<file path="config.mk">
export PLATFORM = ihp-sg13g2
export DESIGN_NAME = sdram_uart_dumper
export DESIGN_NICKNAME = d
export VERILOG_FILES = /design/src/rtl/sdram_uart_dumper.sv
export SDC_FILE = /design/constraint.sdc
export NUM_CORES = 1
export LEC_CHECK = 0
export BUFFER_PORTS_ARGS = -buffer_cell sg13g2_buf_2
export CAP_MARGIN = 25
export CORE_ASPECT_RATIO = 1.4
export CORE_MARGIN = 20
export CORE_UTILIZATION = 44
export CTS_BUF_LIST = sg13g2_buf_4
export CTS_CLUSTER_DIAMETER = 200
export CTS_CLUSTER_SIZE = 4
export DETAILED_ROUTE_END_ITERATION = 16
export PLACE_DENSITY_LB_ADDON = 0.15
export SKIP_CTS_REPAIR_TIMING = 1
export SLEW_MARGIN = 10
export SYNTH_ARGS = -nofsm -noshare
export SYNTH_HDL_FRONTEND = slang
export SYNTH_SLANG_ARGS = --single-unit
</file>
<file path="constraint.sdc">
create_clock -name clk -period 1.44 [get_ports clk]
set_clock_uncertainty 0.1 [all_clocks]
set_input_delay 0.144 -clock clk [delete_from_list [all_inputs] [get_ports clk]]
set_output_delay 0.144 -clock clk [all_outputs]
set_load 0.1 [all_outputs]
</file>
<file path="src/rtl/sdram_uart_dumper.sv">
// Memory dump sequencer: walks an address window through sdram_controller's read port
// and streams each 16-bit word out of an 8N1 UART, high byte first.
module sdram_uart_dumper #(
   parameter int unsigned CLKS_PER_BIT = 434,
   parameter logic [21:0] START_ADDR   = 22'h000000,
   parameter logic [21:0] END_ADDR     = 22'h3FFFFF
) (
   input  logic        clk,
   input  logic        reset,
   input  logic        start,
   output logic [21:0] addr_usr,
   output logic        do_command,
   input  logic        data_rdy,
   input  logic [15:0] data_out_usr,
   output logic        tx,
   output logic        busy,
   output logic        done
);

   localparam int unsigned CNT_W = $clog2(CLKS_PER_BIT);
   localparam logic [CNT_W-1:0] BAUD_LAST = CNT_W'(CLKS_PER_BIT - 1);

   typedef enum logic [3:0] {
      IDLE, WAIT_RDY, REQ, REL, WAIT_BUSY, WAIT_DATA,
      CAPTURE, TX_HI, TX_LO, NEXT, FINISH
   } state_t;

   state_t           state;
   logic [15:0]      word;
   logic [CNT_W-1:0] baud_cnt;
   logic [3:0]       bit_idx;
   logic [7:0]       cur_byte;
   logic             next_bit;

   // Level of the bit that follows bit_idx within the current frame.
   always_comb begin
      cur_byte = (state == TX_LO) ? word[7:0] : word[15:8];
      next_bit = 1'b1;
      if (bit_idx < 4'd8)
         next_bit = cur_byte[bit_idx[2:0]];
   end

   always_ff @(posedge clk or posedge reset) begin
      if (reset) begin
         state      <= IDLE;
         addr_usr   <= START_ADDR;
         do_command <= 1'b0;
         tx         <= 1'b1;
         busy       <= 1'b0;
         done       <= 1'b0;
         word       <= '0;
         baud_cnt   <= '0;
         bit_idx    <= '0;
      end else begin
         done <= 1'b0;
         unique case (state)
            IDLE: if (start) begin
               addr_usr <= START_ADDR;
               busy     <= 1'b1;
               state    <= WAIT_RDY;
            end
            WAIT_RDY: if (data_rdy) begin
               do_command <= 1'b1;
               state      <= REQ;
            end
            REQ: begin
               do_command <= 1'b0;
               state      <= REL;
            end
            REL:       state <= WAIT_BUSY;
            WAIT_BUSY: if (!data_rdy) state <= WAIT_DATA;
            WAIT_DATA: if (data_rdy) state <= CAPTURE;
            CAPTURE: begin
               word     <= data_out_usr;
               tx       <= 1'b0;
               baud_cnt <= '0;
               bit_idx  <= '0;
               state    <= TX_HI;
            end
            TX_HI, TX_LO: begin
               if (baud_cnt != BAUD_LAST) begin
                  baud_cnt <= baud_cnt + 1'b1;
               end else begin
                  baud_cnt <= '0;
                  if (bit_idx == 4'd9) begin
                     bit_idx <= '0;
                     if (state == TX_HI) begin
                        tx    <= 1'b0;
                        state <= TX_LO;
                     end else begin
                        // done is raised on NEXT entry so it lands right after the stop bit
                        tx    <= 1'b1;
                        done  <= (addr_usr == END_ADDR);
                        state <= NEXT;
                     end
                  end else begin
                     bit_idx <= bit_idx + 1'b1;
                     tx      <= next_bit;
                  end
               end
            end
            NEXT: if (addr_usr == END_ADDR) begin
               busy  <= 1'b0;
               state <= FINISH;
            end else begin
               addr_usr <= addr_usr + 1'b1;
               state    <= WAIT_RDY;
            end
            FINISH:  state <= IDLE;
            default: state <= IDLE;
         endcase
      end
   end

endmodule

</file>
==> Yosys cells after proc, flatten, opt, wreduce, memory -nomap -nowiden <==
Cells that the tools add are included.
{ "totals": {"regBits": 59, "latch_bits": 0, "mem_bits_rw": 0, "mem_bits_ro": 0, "out_inout_bits": 26, "elab_cells": 78, "n_memories": 0} }
{ "op_classes": {"add_sub_neg": 3, "n_mul": 0, "div": 0, "order_cmp": 2, "n_eq_ne": 20, "shift": 0, "n_mux": 34, "bitwise_logic": 0, "reduce_logical": 10} }
{ "ops": {"columns": ["op", "n"], "rows": [
  ["22-bit 2-to-1 mux", 2],
  ["22-bit one-hot mux with 2 select lines", 1],
  ["4-bit 2-to-1 mux", 9],
  ["4-bit one-hot mux with 9 select lines", 1],
  ["22-bit by 1-bit adder with 22-bit output, second input constant", 1],
  ["22-bit == test, second input constant", 1],
  ["9-bit one-hot mux with 2 select lines", 1],
  ["4-bit by 3-bit == test with 1-bit output, second input constant", 4],
  ["2-bit != test, second input constant", 8],
  ["1-bit 2-to-1 mux", 13],
  ["4-bit == test, second input constant", 3],
  ["9-bit by 1-bit adder with 9-bit output, second input constant", 1],
  ["9-bit 2-to-1 mux", 1],
  ["9-bit != test, second input constant", 1],
  ["4-bit by 2-bit == test with 1-bit output, second input constant", 2],
  ["8-bit 2-to-1 mux", 1],
  ["4-bit one-hot mux with 2 select lines", 1],
  ["1-bit one-hot mux with 2 select lines", 3],
  ["3-bit AND reduction", 2],
  ["6-bit AND reduction", 1],
  ["2-bit nonzero test", 3],
  ["4-bit by 1-bit adder with 4-bit output, second input constant", 1],
  ["4-bit by 1-bit == test with 1-bit output, second input constant", 1],
  ["4-bit logical NOT", 1],
  ["other kinds (5)", 6]
]} }

==> Logic depth before layout (Yosys ltp) <==
Gate-level depths: netlist (run 1).
{ "logic_depth": {"word_depth": 8, "depth_mapped": 9, "mapped_depth_nobuf": 6} }

==> Worst setup path after synthesis (run 1) <==
OpenSTA, ideal clock, no wires.
{ "synth_path": {"kind": "register to register", "start": "register addr_usr[0]", "end": "register addr_usr[13]", "setup_time_ns": 0.139, "arrival_ns": 1.659, "path_slack_ns": -0.458, "path_stages_with_launch": 8, "path_cell_list": "dfrbpq_1 and4_2 nand4_1 or4_2 a21oi_2 buf_8 o21ai_1 o21ai_1"} }
{ "synth_between": {"elab_chain_len": 3, "elab_cells_between_ends": 6, "classes_between": "1 x add/sub; 2 x eq/ne; 2 x mux; 1 x reduce/logical"} }
{ "synth_lines": {"columns": ["item", "line", "text"], "rows": [
  ["start, declared", "11", "output logic [21:0] addr_usr,"],
  ["start signal, assigned", "106", "addr_usr <= addr_usr + 1'b1;"],
  ["22-bit by 1-bit adder with 22-bit output or 22-bit == test (tied branches)", "106, 102", null],
  ["22-bit 2-to-1 mux or 2-bit != test (tied branches)", null, null],
  ["22-bit one-hot mux with 2 select lines or 3-bit AND reduction (tied branches)", null, null]
]} }
Several ways; a longest one is shown, not always the timed one. The select of a mux whose other input is x is not followed.
A chain may end at the register's enable or synchronous reset.

==> Final worst setup path (run 1) <==
{ "layout_path": {"start": "register addr_usr[0]", "end": "register state[1]"} }
{ "layout_between": {"elab_chain_len": 3} }
{ "layout_lines": {"columns": ["item", "line", "text"], "rows": [
  ["22-bit == test", "102", "NEXT: if (addr_usr == END_ADDR) begin"],
  ["4-bit 2-to-1 mux", "102", null],
  ["4-bit one-hot mux with 9 select lines", "56", "unique case (state)"],
  ["end signal, assigned", "60", "state <= WAIT_RDY;"],
  ["end signal, assigned", "104", "state <= FINISH;"],
  ["end signal, assigned", "107", "state <= WAIT_RDY;"],
  ["end, declared", "28", "state_t state;"]
]} }
Every way passes these cells.

==> impl_metrics.ini, run 1 <==
[timing]
drv_fanout = 1
max_slew.worst_pin.slew_ns = 0.239
finalSetupViolCount = 1
drv_slew = 0
rsz0062_at_grt = true
min_period_ns = 1.45
fmax_mhz = 690
setup_ws_ns = -0.00836
maxSlewHeadroom = 0.905
fin_crit_sh = 1.01
final_hold_viol_count = 0

[clocking]
numClockSinks = 59
clk_latency_ns = 0.28
cts_max_level = 4
cts_tree = done
clk_pin_slew_ns = 0.04
cts-root-buf = buf_4
cts_max_path_buffers = 2
cts_inserted_buffers = 17

[yosys]
synthesis.nets = 347
yosys.area.top_type_share = 0.514
synthTopCellsByArea = dfrbpq_1 (51%), o21ai_1 (8.2%), mux2_1 (6.8%)
ys_ff_latch = 59
synth_compound_area_frac = 0.146
synth_area_mm2 = 0.00562
syn_avg_cell_area_um2 = 17.2
ys_types = 33
synth_largest_area_cell = dfrbpq_1
synth_warnings = 1
synth.area.mux_share = 0.0813
synthSimpleGateAreaFrac = 0.209
ys_seq_area_frac = 0.514
synth-xor-area-share = 0.0129
synth_comb_area_leader = simple AND/OR/NAND/NOR gates
netlist_instances = 327

[drt]
via_per_inst = 5.88
wirelength_um = 10600
vias = 2758
drc_errors = 0
drtAntennaViolNets = 0
wl_per_cell_um = 22.6
dr.pass1.iters = 4
wl_metal4_um = 207
route.metal3.wl_um = 3880
wl_metal2_um = 6520
drt_iter0_drc = 104

[global_route]
grt_usage = 0.0623
grt_antenna_before_repair = 0
overflow = 0
grt_start_max_net_pins = 17
grt_pass1_wl_um = 16500
grt_pass1_vias = 2690

[setup_path]
endpoint_kind = register
crit_chain = and4_2 -> nand4_1 -> or4_2 -> buf_1 -> buf_8 -> o21ai_1 -> nand4_1 -> o21ai_1
path_max_fanout = 4
required_ns = 1.49
critPathSlowestCell = or4_2
crit_arrival_ns = 1.50
r2r_cells = 8
cp-start-kind = register
cp_slowest_stage_delay_ns = 0.26
worstSetupPathType = register to register

[placed_design]
io_buffer_count = 45
dp_slack_ns = 0.00456
place.gp.congestion = 0.492
place_area_mm2 = 0.00637
dpl.hpwl_um = 7950

[final_layout]
nFillCells = 673
drive_gt1_frac = 0.181
utilization = 0.584
seq_area_mm2 = 0.00289
area_growth_pct = 26.8
multi_input_area_mm2 = 0.00255
finish.instance_area_mm2 = 0.00713
diodes = 0
nNetsFinal = 486

[floorplanning]
design.core.area_mm2 = 0.0122
initial_utilization = 0.460
nWellTaps = 0
die_x_um = 136
ios = 46
die_h_um = 174
die_area_mm2 = 0.0235
row_count = 34

[pwr]
powerDensity_mw_per_mm2 = 944
leakage_uw = 0.358
power_uw = 6730
ir_drop_mv = 7.39

[flow_run]
max_cap_viol_count = 0

[run_status]
status = finished with violations
failed_checks = fanout limit, setup timing

[min_path]
hp-class = input pin to async pin
## layer usage
| layer | GRT usage | share of wire | up-vias |
|---|---|---|---|
| Metal5 | 0 | 0 | - |
| Metal4 | 0 | 0.020 | 0 |
| Metal3 | 0.0846 | 0.37 | 47 |
| Metal1 | - | - | 1490 |
| Metal2 | 0.174 | 0.61 | 1221 |
## flip-flops by register name, indices dropped and copies added (netlist names)
register / flops
tx: 1
done: 1
word: 16
bit_idx: 4
busy: 1
state: 4
baud_cnt: 9
do_command: 1
addr_usr: 22
## layout make-up
class | count | share of cell area
timing repair buffer | 133 | 0.188
inverter | 13 | 0.0102
clock inverter | 5 | 0.00382
clock buffer | 17 | 0.0346
sequential | 59 | 0.405
multi-input combinational | 242 | 0.358
## worst max-delay path: cells and delay by family, from the launching register on
family	cells	cell delay (ns)
AND/OR/NAND/NOR	4	0.71
flip-flops	1	0.19
buffers and inverters	2	0.18
AO/OA/AOI/OAI	2	0.14
## where the power goes
group | total [uW] | switching (uW) | internal, uW
clock network | 836 | 397 | 438
logic | 2650 | 1710 | 935
registers | 3250 | 240 | 3010
total | 6730 | 2350 | 4390
## layout by cell type (no fill, tap or decap)
cell and instances:
buf_1 61, dfrbpq_1 59, o21ai_1 51, buf_2 49, nor2_1 23, mux2_1 21, nand2_1 20, a21oi_1 19
buf_4 19, inv_1 17, nand3_1 16, dlygate4sd3_1 16, and2_1 15, nand2b_1 11, nor2b_1 7, a22oi_1 7
nor3_1 6, nand3b_1 6, nand4_1 5, a21o_1 5, a21oi_2 3, or2_1 3, nor4_1 3, xnor2_1 3
nor2_2 3, buf_8 3, mux4_1 2, nor4_2 2, xor2_1 2, and4_1 2, buf_16 2, and4_2 1
or4_2 1, or4_1 1, a221oi_1 1, inv_2 1, or3_1 1, nand2_2 1, and3_1 1
## synthesized netlist by cell type, drive strengths merged
library cell and number:
a21o 5, a21oi 22, a221oi 1, a22oi 7
and2 15, and3 1, and4 3, buf 13
dfrbpq 59, inv 13, mux2 21, mux4 2
nand2 21, nand2b 11, nand3 16, nand3b 6
nand4 5, nor2 26, nor2b 7, nor3 6
nor4 5, o21ai 51, or2 3, or3 1
or4 2, xnor2 3, xor2 2
## metrics by stage
step	std cells	hold WS (ns)	setup TNS [ns]
after global placement	421	0.181	0
after detailed placement	421	0.184	0
final	469	0.0235	-0.00836
after floorplan	327	0.173	-10.91
after CTS	443	-0.0635	-0.00948
after global routing	469	0.00372	-1.37
## path summary, 6_finish.rpt
path	start	end	slack [ns]
min reg2reg	busy$_DFFE_PP0P_	busy$_DFFE_PP0P_	0.19
max	addr_usr[0]$_DFFE_PP0P_	state[1]$_DFFE_PP0P_	-0.008
max reg2reg	addr_usr[0]$_DFFE_PP0P_	state[1]$_DFFE_PP0P_	-0.008
min	reset	addr_usr[6]$_DFFE_PP0P_	0.02
min in group clk	data_rdy	do_command$_DFFE_PP0P_	0.09
max in group asynchronous	reset	word[11]$_DFFE_PP0P_	0.80
## kinds of logic after synthesis
| logic type | Yosys count |
|---|---|
| multiplexers | 23 |
| buffers and inverters | 26 |
| AO/OA/AOI/OAI | 86 |
| flip-flops | 59 |
| XOR/XNOR | 5 |
| AND/OR/NAND/NOR | 128 |
(Power assumes the default switching activity.)
==> inputs of run 2 (changes only) <==
--- a/config.mk
+++ b/config.mk
@@ -5,12 +5,11 @@
 export SDC_FILE = /design/constraint.sdc
 export NUM_CORES = 1
 export LEC_CHECK = 0
-export BUFFER_PORTS_ARGS = -buffer_cell sg13g2_buf_2
+export BUFFER_PORTS_ARGS = -buffer_cell sg13g2_buf_4
 export CAP_MARGIN = 25
 export CORE_ASPECT_RATIO = 1.4
 export CORE_MARGIN = 20
 export CORE_UTILIZATION = 44
-export CTS_BUF_LIST = sg13g2_buf_4
 export CTS_CLUSTER_DIAMETER = 200
 export CTS_CLUSTER_SIZE = 4
 export DETAILED_ROUTE_END_ITERATION = 16
==> run 2 against run 1 <==
Against the previous run: the flow still finishes with violations (fanout limit, setup timing); worst setup slack is essentially flat; clock-buffer cell count is the same; sequential power is essentially flat; die area is the same; highest routed layer is now Metal5.
==> impl_metrics.ini, run 2 (synthesis gave the netlist of run 1 again) <==
[run_status]
failed_checks = fanout limit, setup timing
status = finished with violations

[pwr]
leakage_uw = 0.351
powerDensity_mw_per_mm2 = 981
power_uw = 7270
ir_drop_mv = 8.74

[global_route]
grt_pass1_wl_um = 16500
busiest_layer = Metal2
grt_start_max_net_pins = 17
grt_usage = 0.0634
overflow = 0
use_metal4 = 0
grtUsagemetal2 = 0.177
grt_pass1_vias = 2621
use_metal3 = 0.0860
grt_antenna_before_repair = 0

[setup_path]
r2r-start = addr_usr[0]$_DFFE_PP0P_
worstSetupPathType = register to register
endpoint_kind = register
cp-start-kind = register
required_ns = 1.54
r2r_cells = 7
crit_arrival_ns = 1.54
crit_path_start = addr_usr[0]$_DFFE_PP0P_
path_max_fanout = 5
reg2reg_slack_ns = -0.008
reg2reg_to = addr_usr[14]$_DFFE_PP0P_

[floorplanning]
row_count = 34
ios = 46
design.core.area_mm2 = 0.0122
die_area_mm2 = 0.0235
die_h_um = 174
die_x_um = 136
initial_utilization = 0.460
nWellTaps = 0

[timing]
finalSetupViolCount = 3
fin_setup_tns_ns = -0.0198
drv_slew = 0
drv_fanout = 1
maxSlewHeadroom = 0.899
final_hold_viol_count = 0
fin_crit_sh = 1.01
fmax_mhz = 690
max_slew.worst_pin.slew_ns = 0.253
setup_ws_ns = -0.00829
rsz0062_at_grt = true
min_period_ns = 1.45

[final_layout]
stdcell_count = 465
drive_gt1_frac = 0.189
final_common_cell = dfrbpq_1
layout_common_cells = dfrbpq_1 (59), o21ai_1 (51), buf_1 (49)
largest_reg_flops = 22
area_growth_pct = 31.8
nNetsFinal = 482
nFillCells = 649
largestRegisters = addr_usr (22), word (16), baud_cnt (9)
top_register = addr_usr
diodes = 0

[clocking]
cts_inserted_buffers = 17
cts_tree = done
cts-root-buf = buf_4
cts_max_path_buffers = 2
clk_latency_ns = 0.33
cts_max_level = 4
clk_pin_slew_ns = 0.03
numClockSinks = 59

[drt]
drt_iter0_drc = 148
wirelength_um = 10800
vias = 2687
drtAntennaViolNets = 0
via_per_inst = 5.78
wl_per_cell_um = 23.1
dr.pass1.iters = 4
drc_errors = 0

[placed_design]
dpl.hpwl_um = 8080
dp_slack_ns = -0.0362
place.gp.congestion = 0.491
dp.cells = 421
io_buffer_count = 45

[min_path]
hp-class = input pin to register
holdCritStartpoint = data_rdy
holdPathEnd = do_command$_DFFE_PP0P_
hold_depth = 4

[flow_run]
max_cap_viol_count = 0
-- run 2: changes by cell type in the layout (fill, tap and decap cells not counted), sizes merged --
cell,previous run,this run
dlygate4sd3,16,17
buf,134,129
-- run 2: stage by stage --
step / area, um2 / hold slack [ns] / util
after floorplan: 5620 / 0.173 / -
after global placement: 6640 / 0.186 / 0.544
after detailed placement: 6640 / 0.190 / 0.544
after CTS: 7060 / -0.112 / 0.578
after global routing: 7410 / 0.0232 / 0.607
final: 7410 / 0.0246 / 0.607
-- run 2: final cells by class --
cell class              count  area (um2)  share of cell area
flip-flops and latches     59        2890               0.390
multi-input cells         242        2540               0.343
repair buffers            129        1490               0.201
clock buffers              17         392              0.0529
inverters                  13        72.6             0.00979
clock inverters             5        27.2             0.00367
-- run 2: worst max-delay path by stage --
stage | slack, ns | to
2_1_floorplan | -0.46 | addr_usr[13]$_DFFE_PP0P_
3_3_place_gp | 0.005 | addr_usr[20]$_DFFE_PP0P_
3_5_place_dp | -0.04 | state[1]$_DFFE_PP0P_
4_1_cts | -0.06 | state[1]$_DFFE_PP0P_
5_1_grt | -0.11 | state[1]$_DFFE_PP0P_
6_report | -0.008 | addr_usr[14]$_DFFE_PP0P_
-- run 2: worst max-delay path, cell delays in order (launching register included) --
cell,delay [ns]
dfrbpq_1,0.18
and4_2,0.19
nand4_1,0.18
or4_2,0.28
a21oi_2,0.13
buf_2,0.14
o21ai_1,0.07
o21ai_1,0.05
-- run 2: power breakdown --
| group | internal [uW] | switching [uW] |
|---|---|---|
| clock network | 845 | 470 |
| logic | 1000 | 1700 |
| registers | 3020 | 238 |
| total | 4860 | 2410 |
-- run 2: metal layers --
layer	wire length, um	share of wire
Metal4	175	0.016
Metal2	6810	0.63
Metal3	3780	0.35
Metal5	2	0.00019
